===== config.mk =====
export PLATFORM = ihp-sg13g2
export DESIGN_NAME = tdm_demux4
export DESIGN_NICKNAME = d
export VERILOG_FILES = /design/src/rtl/tdm_pkg.sv /design/src/rtl/tdm_slot_ctr.sv /design/src/rtl/tdm_demux4.sv
export SDC_FILE = /design/constraint.sdc
export NUM_CORES = 1
export LEC_CHECK = 0
export BUFFER_PORTS_ARGS = -buffer_cell sg13g2_buf_1
export CORE_AREA = 22 22 85 88
export DETAILED_ROUTE_END_ITERATION = 10
export DIE_AREA = 0 0 107 110
export PLACE_DENSITY_LB_ADDON = 0.1
export SYNTH_ARGS = -nofsm -noshare
export SYNTH_HDL_FRONTEND = slang
export SYNTH_SLANG_ARGS = --single-unit

===== constraint.sdc =====
create_clock -name clk -period 2.2 [get_ports clk]
set_input_delay 0.11 -clock clk [delete_from_list [all_inputs] [get_ports clk]]
set_output_delay 0.11 -clock clk [all_outputs]
set_load 0.05 [all_outputs]

===== src/rtl/tdm_pkg.sv =====
// Shared constants and state encoding for the 4-channel TDM demultiplexer.
// Imported by the demux top and its slot counter.
package tdm_pkg;

  localparam int NCH    = 4;
  localparam int SLOT_W = 2;

  typedef enum logic {
    ST_HUNT = 1'b0,
    ST_RUN  = 1'b1
  } state_t;

endpackage


===== src/rtl/tdm_slot_ctr.sv =====
// Slot counter for the TDM demultiplexer. It tracks which slot the next valid beat
// should carry. It only counts: the demux top decides when to load, clear or advance it.
module tdm_slot_ctr
  import tdm_pkg::*;
(
  input  logic              clk,
  input  logic              rst,
  input  logic              clear,
  input  logic              load_one,
  input  logic              inc,
  output logic [SLOT_W-1:0] slot
);

  // Clear wins over load, and load wins over increment. The increment wraps 3 -> 0 by width.
  always_ff @(posedge clk or posedge rst) begin
    if (rst) begin
      slot <= '0;
    end else if (clear) begin
      slot <= '0;
    end else if (load_one) begin
      slot <= SLOT_W'(1);
    end else if (inc) begin
      slot <= slot + SLOT_W'(1);
    end
  end

endmodule


===== src/rtl/tdm_demux4.sv =====
// Receive side of the 4:1 TDM link. It rebuilds four parallel channels from slot-ordered beats.
// It publishes only complete frames and flags sync errors with a pulse.
module tdm_demux4
  import tdm_pkg::*;
#(
  parameter int WIDTH = 2
) (
  input  logic              clk,
  input  logic              rst,
  input  logic [WIDTH-1:0]  din,
  input  logic              din_valid,
  input  logic              sync,
  output logic [WIDTH-1:0]  q0,
  output logic [WIDTH-1:0]  q1,
  output logic [WIDTH-1:0]  q2,
  output logic [WIDTH-1:0]  q3,
  output logic              frame_valid,
  output logic [SLOT_W-1:0] slot,
  output logic              sync_err
);

  state_t state, state_next;

  logic [WIDTH-1:0] shadow [NCH-1];

  logic ctr_clear, ctr_load, ctr_inc;
  logic wr_sh0, wr_sh1, wr_sh2;
  logic frame_done, err_det;

  tdm_slot_ctr u_slot_ctr (
    .clk      (clk),
    .rst      (rst),
    .clear    (ctr_clear),
    .load_one (ctr_load),
    .inc      (ctr_inc),
    .slot     (slot)
  );

  // Framing decisions. Idle cycles leave every default in place, so nothing moves.
  always_comb begin
    state_next = state;
    ctr_clear  = 1'b0;
    ctr_load   = 1'b0;
    ctr_inc    = 1'b0;
    wr_sh0     = 1'b0;
    wr_sh1     = 1'b0;
    wr_sh2     = 1'b0;
    frame_done = 1'b0;
    err_det    = 1'b0;
    if (din_valid) begin
      unique case (state)
        ST_HUNT: begin
          if (sync) begin
            wr_sh0     = 1'b1;
            ctr_load   = 1'b1;
            state_next = ST_RUN;
          end
        end
        ST_RUN: begin
          if (sync) begin
            // A sync beat always starts a new frame. A sync beat that arrives early also drops the partial frame.
            wr_sh0   = 1'b1;
            ctr_load = 1'b1;
            err_det  = (slot != SLOT_W'(0));
          end else begin
            case (slot)
              2'd0: begin
                err_det    = 1'b1;
                ctr_clear  = 1'b1;
                state_next = ST_HUNT;
              end
              2'd1: begin
                wr_sh1  = 1'b1;
                ctr_inc = 1'b1;
              end
              2'd2: begin
                wr_sh2  = 1'b1;
                ctr_inc = 1'b1;
              end
              2'd3: begin
                frame_done = 1'b1;
                ctr_clear  = 1'b1;
              end
            endcase
          end
        end
      endcase
    end
  end

  always_ff @(posedge clk or posedge rst) begin
    if (rst) begin
      state <= ST_HUNT;
    end else begin
      state <= state_next;
    end
  end

  always_ff @(posedge clk or posedge rst) begin
    if (rst) begin
      shadow[0] <= '0;
      shadow[1] <= '0;
      shadow[2] <= '0;
    end else begin
      if (wr_sh0) shadow[0] <= din;
      if (wr_sh1) shadow[1] <= din;
      if (wr_sh2) shadow[2] <= din;
    end
  end

  // The slot-3 beat goes straight to q3, so the frame is published on the edge that completes it.
  always_ff @(posedge clk or posedge rst) begin
    if (rst) begin
      q0          <= '0;
      q1          <= '0;
      q2          <= '0;
      q3          <= '0;
      frame_valid <= 1'b0;
      sync_err    <= 1'b0;
    end else begin
      if (frame_done) begin
        q0 <= shadow[0];
        q1 <= shadow[1];
        q2 <= shadow[2];
        q3 <= din;
      end
      frame_valid <= frame_done;
      sync_err    <= err_det;
    end
  end

endmodule


Word-level counts from Yosys, hierarchy flattened --
Index checks and enable logic that the tools add are counted.
Word-level totals: bits in registers 19, word-level logic and storage cells 53, output and inout bits 12, input bits 6
Cells by class: muxes and demuxes 32, add/subtract/negate cells 1, reduce and logical (&&, ||, !) cells 5, equal/unequal tests 3, bitwise operators 1
Operators with widths (count):
- $mux 1 | 28
- $mux 2 | 3
- $eq 2x2->1 const B | 2
- $reduce_or 2->1 | 2
- $reduce_bool 3->1 | 1
- $add 2x1->2 const B | 1
- $eq 2x1->1 const B | 1
- $logic_not 2->1 | 1
- $pmux 1 s2 | 1
- $reduce_bool 2->1 | 1
- $not 1->1 | 1

Logic depth before layout (Yosys ltp) --
Gate-level depths: netlist of run 1.
word-level depth 9, depth in mapped cells 4, depth with buffers taken out 3

Modules after synthesis --
Synthesis of run 1 repeated with hierarchy kept, for this count alone.
Second synthesis, totals: cell total of the unflattened synthesis 57, area total of the unflattened synthesis 1449.7 sq um
Modules (own cells, without submodules):
- tdm_demux4 | sequential area each 832.8 sq um, instances 1, cells an instance 48, area each 1275.5 sq um
- tdm_slot_ctr | sequential area each 98.0 sq um, instances 1, cells an instance 9, area each 174.2 sq um

Worst setup path after synthesis of run 1 --
No wires, ideal clock.
path type flip-flop to flip-flop, from reg u_slot_ctr.slot[0], to reg q0[0], stages on the path, launching flop included 5, setup time 0.121 ns, data arrival time 0.880 ns, path slack 1.199 ns, buffers on the path 1, clock period less this slack 1.001 ns, data required time 2.079 ns, cell sequence dfrbpq_1 -> inv_1 -> or4_1 -> buf_4 -> mux2_1
On the way: word-level cells in the longest chain between the ends 5
RTL lines:
- start, declared | line tdm_slot_ctr.sv:11 | output logic [SLOT_W-1:0] slot
- start signal, assigned | line tdm_slot_ctr.sv:23 | slot <= slot + SLOT_W'(1);
- $eq 2x2->1 | line tdm_demux4.sv:66 | case (slot)
- $mux 1 | line tdm_demux4.sv:66
- $mux 1 | line tdm_demux4.sv:60 | if (sync) begin
- $mux 1 | line tdm_demux4.sv:51 | unique case (state)
- $mux 1 | line tdm_demux4.sv:50 | if (din_valid) begin
- end signal, assigned | line tdm_demux4.sv:122 | q0 <= shadow[0];
- end, declared | line tdm_demux4.sv:13 | output logic [WIDTH-1:0] q0,
Every way passes these cells. A chain may end at the register's enable or synchronous reset.

Worst setup path after layout of run 1 --
from reg u_slot_ctr.slot[0], to reg q1[1]
On the way: word-level cells in the longest chain between the ends 5
RTL lines:
- $eq 2x2->1 | line tdm_demux4.sv:66
- $mux 1 | line tdm_demux4.sv:66
- $mux 1 | line tdm_demux4.sv:60
- $mux 1 | line tdm_demux4.sv:51
- $mux 1 | line tdm_demux4.sv:50
- end signal, assigned | line tdm_demux4.sv:123 | q1 <= shadow[1];
- end, declared | line tdm_demux4.sv:14 | output logic [WIDTH-1:0] q1,
Every way passes these cells.

==> impl_metrics.tcl, run 1 <==
set metrics [dict create \
    status "finished, final reports clean" \
    critPathKind "reg2reg" \
    vias 450 \
    leakagePower_nw 159 \
    gp_congestion 0.483 \
    clk_transition_reported_paths_ns 0.06 \
    arrival_ns 1.10 \
    synthXorXnorAreaFrac_pct 1.03 \
    synth.area.top_cells "dfrbpq_1 66%, mux2_1 18%, inv_1 2.3%, o21ai_1 1.9%, nor4_2 1.5%" \
    wirelength_um 2080 \
    cellPowerDensity_nw_per_um2 667 \
    final_area_um2 1590 \
    antenna_found_initial 0 \
    crit_start "u_slot_ctr.slot[0]" \
    crit-reg2reg-launch "u_slot_ctr.slot[0]" \
    fin_setup_tns_ns 0 \
    nFillCells 254 \
    irDropWorstVdd_mv 1.88 \
    crit_fanout 8 \
    post-route-drc-count 0 \
    fanout_violations 0 \
    dp_hpwl_um 1620 \
    die_x_um 107 \
    synth_mux_area_share_pct 18.1 \
    tightest_slew_ns 0.270 \
    synth_top_area_share_pct 66.2 \
    internal-power_mw 0.767 \
    final_nets 89 \
    syn_nets 63 \
    postLayoutCoreUtil_pct 39.3 \
    placementRows 17 \
    critPathRequiredTime_ns 2.27 \
    syn-mean-instance-area_um2 24.7 \
    htree_levels 2 \
    reg2reg_depth 4 \
    grt_max_degree 9 \
    wl_metal3_um 981 \
    power_mw 1.06 \
    place_ws_ns 1.18 \
    start_kind "register" \
    viasPerCell 5.49 \
    p_comb_share_pct 25.4 \
    cts_resized 0 \
    synth-compound-area-share_pct 3.23 \
    numPortBuffers 17 \
    yosys.area.top_type "dfrbpq_1" \
    wl_metal2_um 1100 \
    holdCritPathClass "in2reg" \
    endpoint_kind "register" \
    clkPwrFrac_pct 11.0 \
    yosys_most_used_dff "dfrbpq_1" \
    setup.worst_path.end "q1[1]" \
    antenna_cells 0 \
    synth_cell_types 16 \
    wire_per_inst_um 25.3 \
    setup_violations 0 \
    synth_comb_area_leader "multiplexers" \
    cts-hold-fix-buffers 0 \
    first_global_vias 521 \
    dr.pass1.iters 3 \
    reg2reg_to "q1[1]" \
    hold_violations 0 \
    period_minus_slack_ns 1.03 \
    cts_setup_buffers 0 \
    syn_area_um2 1410 \
    cap_viol_max_count 0 \
    ys_ff_latch 19 \
    start_util_pct 34.8 \
    yosysSeqAreaShare_pct 66.2 \
    grt_first_pass_wirelength_um 3410 \
    cts.sinks 19 \
    io_pins 18 \
    ys_warn_count 1 \
    fin_crit_sh_pct 46.6 \
    drv_slew 0 \
    postRouteAntennaNets 0 \
    cts_buffers 5 \
    core_region_area_um2 4040 \
    synthSimpleGateAreaFrac_pct 8.13 \
    p_seq_share_pct 63.6 \
    dieArea_um2 11800 \
    syn_inst 57 \
    fin_ws_ns 1.17 \
    fp.dieH_um 110 \
    max_freq_mhz 975 \
    insertion_delay_ns 0.19 \
    yosysMostFrequentCell "dfrbpq_1" \
    synth_common_cells "19 x dfrbpq_1, 14 x mux2_1, 6 x inv_1" \
    ff2ff_setup_slack_ns 1.17 \
    nWellTaps 0 \
    dr_wl_metal4_um 0 \
    drtIter0Drc 18 \
    cts_buffer_depth 2 \
    grt-ovfl-total 0 \
    slew_headroom_pct 89.2 \
    cts_tree "built" \
    clockRootBuffer "buf_2" \
    rsz0062_at_grt "no" \
    skew_ns 0.00628 \
    track_usage_pct 2.95 \
    p_sw_share_pct 27.5 \
    area_delta_synth_final_pct 12.9 \
    p_sw_mw 0.292 \
    dpl-instance-area_um2 1540 \
    drive_gt1_share_pct 8.54 \
]
routing by layer:
metal / GRT usage (%) / vias up / part of all wire, %
Metal1: - / 258 / -
Metal5: 0 / - / 0
Metal2: 7.07 / 192 / 53
Metal3: 4.94 / 0 / 47
Metal4: 0 / 0 / 0
layout make-up:
class	instances	area [um^2]	share of cell area, %
flip-flops and latches	19	931	58.6
repair buffers	20	145	9.14
multi-input cells	31	428	27.0
clock inverters	1	5.44	0.343
inverters	6	32.7	2.06
clock buffers	5	45.4	2.86
registers in the layout, indices dropped and copies added (netlist names):
signal and cells:
q1 2, sync_err 1, shadow 6, q2 2, q3 2, u_slot_ctr.slot 2
frame_valid 1, state 1, q0 2
power by group through the flow:
stage                     clock [mW]  combinational, mW  sequential, mW
after CTS                      0.124              0.276           0.677
after floorplan                    0             0.0856           0.804
after detailed placement           0              0.275           0.686
after global routing           0.138              0.291           0.685
after global placement             0              0.279           0.684
final                          0.116              0.269           0.674
worst min path at each step:
stage,start,end,slack (ns),cells past startpoint
after global routing,din_valid,sync_err,0.14,3
final,din_valid,sync_err,0.15,3
after detailed placement,shadow[5],q0[1],0.31,1
after global placement,shadow[1],q2[1],0.31,1
after CTS,din_valid,u_slot_ctr.slot[0],0.14,3
after floorplan,din_valid,sync_err,0.22,2
logic make-up (layout without fill, tap and decap cells):
logic type                count (synthesis)  after routing
AOI/OAI and AO/OA                         5              5
xor gates and xnor gates                  1              1
buffers and inverters                     7             32
DFF                                      19             19
muxes                                    14             14
and+or+nand+nor                          11             11
per-stage QoR:
step                      hold slack [ns]  instances
after floorplan                     0.222         57
after global placement              0.308         76
after detailed placement            0.306         76
after CTS                           0.138         82
after global routing                0.135         82
final                               0.151         82
critical path, cell delays in order (launching register included):
cell and delay, ns:
dfrbpq_1 0.25, inv_1 0.08, or4_1 0.22, buf_1 0.18
mux2_1 0.17
placed cells by master (no fill, tap or decap):
master    instances
nand2_2           1
and2_1            1
or4_1             1
buf_2             5
nand2_1           2
nand2b_1          1
nor2b_1           1
buf_1            20
dfrbpq_1         19
a21oi_1           2
nor4_2            1
nor2_1            2
o21ai_1           3
inv_1             7
nor4_1            1
mux2_1           14
xnor2_1           1
(Power assumes the default switching activity.)
==> run 2, diff against run 1 <==
- clock period: 2.2 -> 0.95 ns (I/O delays scaled with it)
==> run 2 against run 1 <==
Effect of this change:
- first-iteration DRC count down 33%
- clock skew about the same
- global-route usage down 0.063 points
==> impl_metrics.tcl, run 2 (synthesis results as in run 1) <==
set metrics [dict create \
    status "finished, final reports clean" \
    start_util_pct 34.8 \
    grt_max_degree 9 \
    mostFrequentLayoutCell "buf_1" \
    io_pins 18 \
    crit-reg2reg-launch "u_slot_ctr.slot[0]" \
    endpoint_kind "register" \
    largest_register_ff_count 6 \
    cts.sinks 19 \
    ff2ff_setup_slack_ns 0.07 \
    cts_tree "built" \
    dp_hpwl_um 1710 \
    whs_ns 0.0893 \
    track_usage_pct 2.88 \
    arrival_ns 0.96 \
    cts_buffers 5 \
    tightest_slew_ns 0.228 \
    viasPerCell 5.32 \
    numPortBuffers 17 \
    cts-hold-fix-buffers 0 \
    die_x_um 107 \
    rsz0062_at_grt "no" \
    wire_per_inst_um 25.5 \
    drv_slew 0 \
    irDropWorstVdd_mv 5.35 \
    cellPowerDensity_nw_per_um2 1520 \
    crit_start "u_slot_ctr.slot[0]" \
    post-route-drc-count 0 \
    holdCritPathClass "in2reg" \
    cts_buffer_depth 2 \
    critPathKind "reg2reg" \
    setup_violations 0 \
    start_kind "register" \
    crit_fanout 7 \
    fin_crit_sh_pct 92.2 \
    dr.pass1.iters 2 \
    clk_transition_reported_paths_ns 0.06 \
    fin_setup_tns_ns 0 \
    hold_violations 0 \
    period_minus_slack_ns 0.875 \
    first_global_vias 498 \
    grt_first_pass_wirelength_um 3260 \
    htree_levels 2 \
    insertion_delay_ns 0.19 \
    dieArea_um2 11800 \
    vias 447 \
    area_delta_synth_final_pct 16.6 \
    gp_congestion 0.485 \
    wirelength_um 2140 \
    critPathRequiredTime_ns 1.03 \
    drive_gt1_share_pct 17.9 \
    place_ws_ns 0.0348 \
    layout_common_cells "18 x buf_1, 16 x dfrbpq_1, 14 x mux2_1, 8 x buf_2, 7 x inv_1" \
    clockRootBuffer "buf_2" \
    core_region_area_um2 4040 \
    fin_ws_ns 0.0746 \
    fanout_violations 0 \
    leakagePower_nw 156 \
    fp.dieH_um 110 \
    skew_ns 0.00673 \
    grt-ovfl-total 0 \
    slew_headroom_pct 90.9 \
    top_register "shadow" \
    max_freq_mhz 1140 \
    antenna_found_initial 0 \
    min-delay-start "din_valid" \
    postRouteAntennaNets 0 \
    drtIter0Drc 12 \
    nWellTaps 0 \
    antenna_cells 0 \
    final_nets 90 \
    cap_viol_max_count 0 \
    placementRows 17 \
]
[run 2: changes by cell type in the layout (fill, tap and decap cells not counted)]
| cell | delta |
|---|---|
| buf_1 | -2 |
| buf_2 | +3 |
| buf_8 | +1 |
| dfrbpq_1 | -3 |
| dfrbpq_2 | +3 |
| nor4_1 | -1 |
| nor4_2 | +1 |
[run 2: layer usage]
metal	vias to the layer above	wire length, um	GRT usage, %
Metal4	0	0	0
Metal3	0	963	4.62
Metal2	184	1180	7.19
Metal1	263	-	-
Metal5	-	0	0
[run 2: path summary, 6_finish.rpt]
check,end,cells past startpoint
setup / recovery,q3[0],4
hold / removal,u_slot_ctr.slot[0],3
setup reg to reg,q3[0],4
hold reg to reg,q0[0],1
max in group asynchronous,q1[1],3
min in group asynchronous,q0[1],2
[run 2: area by class of cell]
type / count / area [um^2]
fillers: 255 / 2400
clock inverters: 1 / 5.44
inverters: 6 / 32.7
clock buffers: 6 / 52.6
flip-flops and latches: 19 / 936
repair buffers: 21 / 174
multi-input cells: 31 / 439
[run 2: stage by stage]
step	area, um^2	instances	total power, mW	utilization, %
after global placement	1570	77	2.24	38.8
after floorplan	1410	57	2.06	-
after global routing	1640	84	2.60	40.6
after detailed placement	1570	77	2.24	38.8
final	1640	84	2.49	40.6
after CTS	1620	84	2.52	40.2
[run 2: power breakdown]
part / switching, mW / total [mW] / internal [mW]
Clock: 0.165 / 0.285 / 0.119
Sequential: 0.103 / 1.57 / 1.47
Combinational: 0.421 / 0.632 / 0.212
Total: 0.689 / 2.49 / 1.80
[run 2: worst max-delay path, stage by stage, from the launching register on]
cell	delay (ns)
dfrbpq_2	0.23
inv_1	0.06
or4_1	0.22
buf_2	0.12
mux2_1	0.14
[run 2: repair_timing]
action | in CTS | in global routing
setup buffers | 0 | 0
gates resized for setup | 0 | 4
endpoints found under the setup margin | 0 | 10
hold endpoints to repair | 0 | 0
==> run 3, diff against run 2 <==
- ABC_CLOCK_PERIOD_IN_PS: not set -> 1000
- clock period: 0.95 -> 1 ns (I/O delays scaled with it)
==> run 3 against run 2 <==
Effect of this change:
- sequential power down 6%
- clock power is 1% higher
- register-to-register slack better by 0.02 ns
- count of clock-buffer cells in the layout increased by 1
- sequential share of layout area rose by 0.48 points
- combinational power fell by 4.1%
- clock skew shrank 0.0025 ns
- first-iteration DRC count rose to 3.0 times the previous value
- setup slack better by 0.016 ns
- die area stayed put
- largest cell class unchanged
==> impl_metrics.tcl, run 3 (synthesis results as in run 1) <==
set metrics [dict create \
    fanout_violations 0 \
    start_util_pct 34.8 \
    holdCritPathClass "in2reg" \
    critPathRequiredTime_ns 1.07 \
    clkPwrFrac_pct 12.2 \
    drive_gt1_share_pct 10.5 \
    dieArea_um2 11800 \
    drtIter0Drc 36 \
    endpoint_kind "register" \
    cts_buffer_depth 2 \
    final_cells 86 \
    p_seq_share_pct 62.2 \
    dr.pass1.iters 2 \
    insertion_delay_ns 0.19 \
    crit-reg2reg-launch "state" \
    fin_crit_sh_pct 91.0 \
    cellPowerDensity_nw_per_um2 1460 \
    ff2ff_setup_slack_ns 0.09 \
    internal-power_mw 1.72 \
    setup_violations 0 \
    min-delay-start "din_valid" \
    hold_end "sync_err" \
    antenna_cells 0 \
    reg2reg_to "q2[1]" \
    tightest_slew_ns 0.256 \
    cp_num_buf_inv 1 \
    placementRows 17 \
    dr_wl_metal4_um 0 \
    vias 466 \
    critPathKind "reg2reg" \
    rsz0062_at_grt "no" \
    cts_buffers 5 \
    slew_headroom_pct 89.8 \
    nWellTaps 0 \
    fin_ws_ns 0.0902 \
    mostFrequentLayoutCell "buf_1" \
    cpMaxStageDelayCell "dfrbpq_1" \
    htree_levels 2 \
    whs_path_depth 3 \
    p_sw_share_pct 27.6 \
    irDropWorstVdd_mv 7.03 \
    reg2reg_depth 4 \
    layout_common_cells "23 x buf_1, 18 x dfrbpq_1, 14 x mux2_1, 7 x inv_1, 6 x buf_2" \
    grt-ovfl-total 0 \
    io_pins 18 \
    hold_violations 0 \
    dp_hpwl_um 1650 \
    nFillCells 261 \
    viasPerCell 5.42 \
    crit_path_cell_trace "nand2_2, or4_1, buf_2, mux2_1" \
    p_sw_mw 0.653 \
    p_comb_share_pct 25.6 \
    cts.sinks 19 \
    wl_metal3_um 1000 \
    fp.dieH_um 110 \
    post-route-drc-count 0 \
    gp_congestion 0.482 \
    fin_setup_tns_ns 0 \
    cts-hold-fix-buffers 0 \
    cts_resized 0 \
    leakagePower_nw 156 \
    max_freq_mhz 1100 \
    final_nets 91 \
    crit_fanout 7 \
    start_kind "register" \
    clockRootBuffer "buf_2" \
    wl_metal2_um 1130 \
    die_x_um 107 \
    skew_ns 0.00421 \
    arrival_ns 0.98 \
    wire_per_inst_um 24.8 \
    area_delta_synth_final_pct 15.2 \
    power_mw 2.37 \
    postRouteAntennaNets 0 \
    antenna_found_initial 0 \
    cap_viol_max_count 0 \
    track_usage_pct 2.88 \
    first_global_vias 512 \
    critical_path.max_stage_delay_ns 0.23 \
    grt_max_degree 9 \
    wirelength_um 2130 \
    drv_slew 0 \
    numPortBuffers 17 \
    core_region_area_um2 4040 \
    grt_first_pass_wirelength_um 3370 \
    top_register "shadow" \
    cts_tree "built" \
    period_minus_slack_ns 0.910 \
    path_delay_family "simple AND/OR/NAND/NOR gates" \
    largest_register_ff_count 6 \
    status "finished, final reports clean" \
    cts_setup_buffers 0 \
    placed_cells_incl_taps 78 \
    place_ws_ns 0.114 \
    clk_transition_reported_paths_ns 0.06 \
]
run 3: worst max-delay path by stage:
stage | startpoint | to | slack, ns | cells past startpoint
floorplan | u_slot_ctr.slot[1] | shadow[0] | 0.01 | 3
global placement | u_slot_ctr.slot[0] | q0[1] | 0.12 | 4
detailed placement | state | q2[0] | 0.11 | 4
CTS | state | q2[1] | 0.07 | 4
global route | state | q2[1] | 0.01 | 4
finish | state | q2[1] | 0.09 | 4
run 3: per-stage QoR:
step | instance area (um^2) | hold WS [ns] | utilization (%)
3_5_place_dp | 1550 | 0.291 | 38.5
4_1_cts | 1620 | 0.0813 | 40.1
6_report | 1620 | 0.0894 | 40.1
5_1_grt | 1620 | 0.0852 | 40.1
3_3_place_gp | 1550 | 0.294 | 38.5
2_1_floorplan | 1410 | 0.162 | -
run 3: final cells by class:
class | instances | area, um^2 | area share, %
clock buffer | 7 | 59.9 | 3.70
clock inverter | 1 | 5.44 | 0.336
multi-input combinational | 31 | 428 | 26.4
sequential | 19 | 933 | 57.6
inverter | 6 | 32.7 | 2.02
timing repair buffer | 22 | 161 | 9.97
run 3: power groups by stage:
stage | logic [mW] | registers [mW] | clock network, mW
4_1_cts | 0.623 | 1.48 | 0.302
2_1_floorplan | 0.188 | 1.77 | 0
5_1_grt | 0.659 | 1.50 | 0.329
6_report | 0.606 | 1.47 | 0.289
3_3_place_gp | 0.624 | 1.49 | 0
3_5_place_dp | 0.621 | 1.50 | 0
run 3: layer usage:
metal / up-vias / part of all wire, % / GRT usage, %
Metal1: 265 / - / -
Metal2: 201 / 53 / 7.23
Metal3: 0 / 47 / 4.55
Metal4: 0 / 0 / 0
Metal5: - / 0 / 0
run 3: worst reg2reg max path, stage delays in order, from the launching register on:
cell and delay, ns:
dfrbpq_1 0.23, nand2_2 0.10, or4_1 0.19, buf_2 0.13
mux2_1 0.15
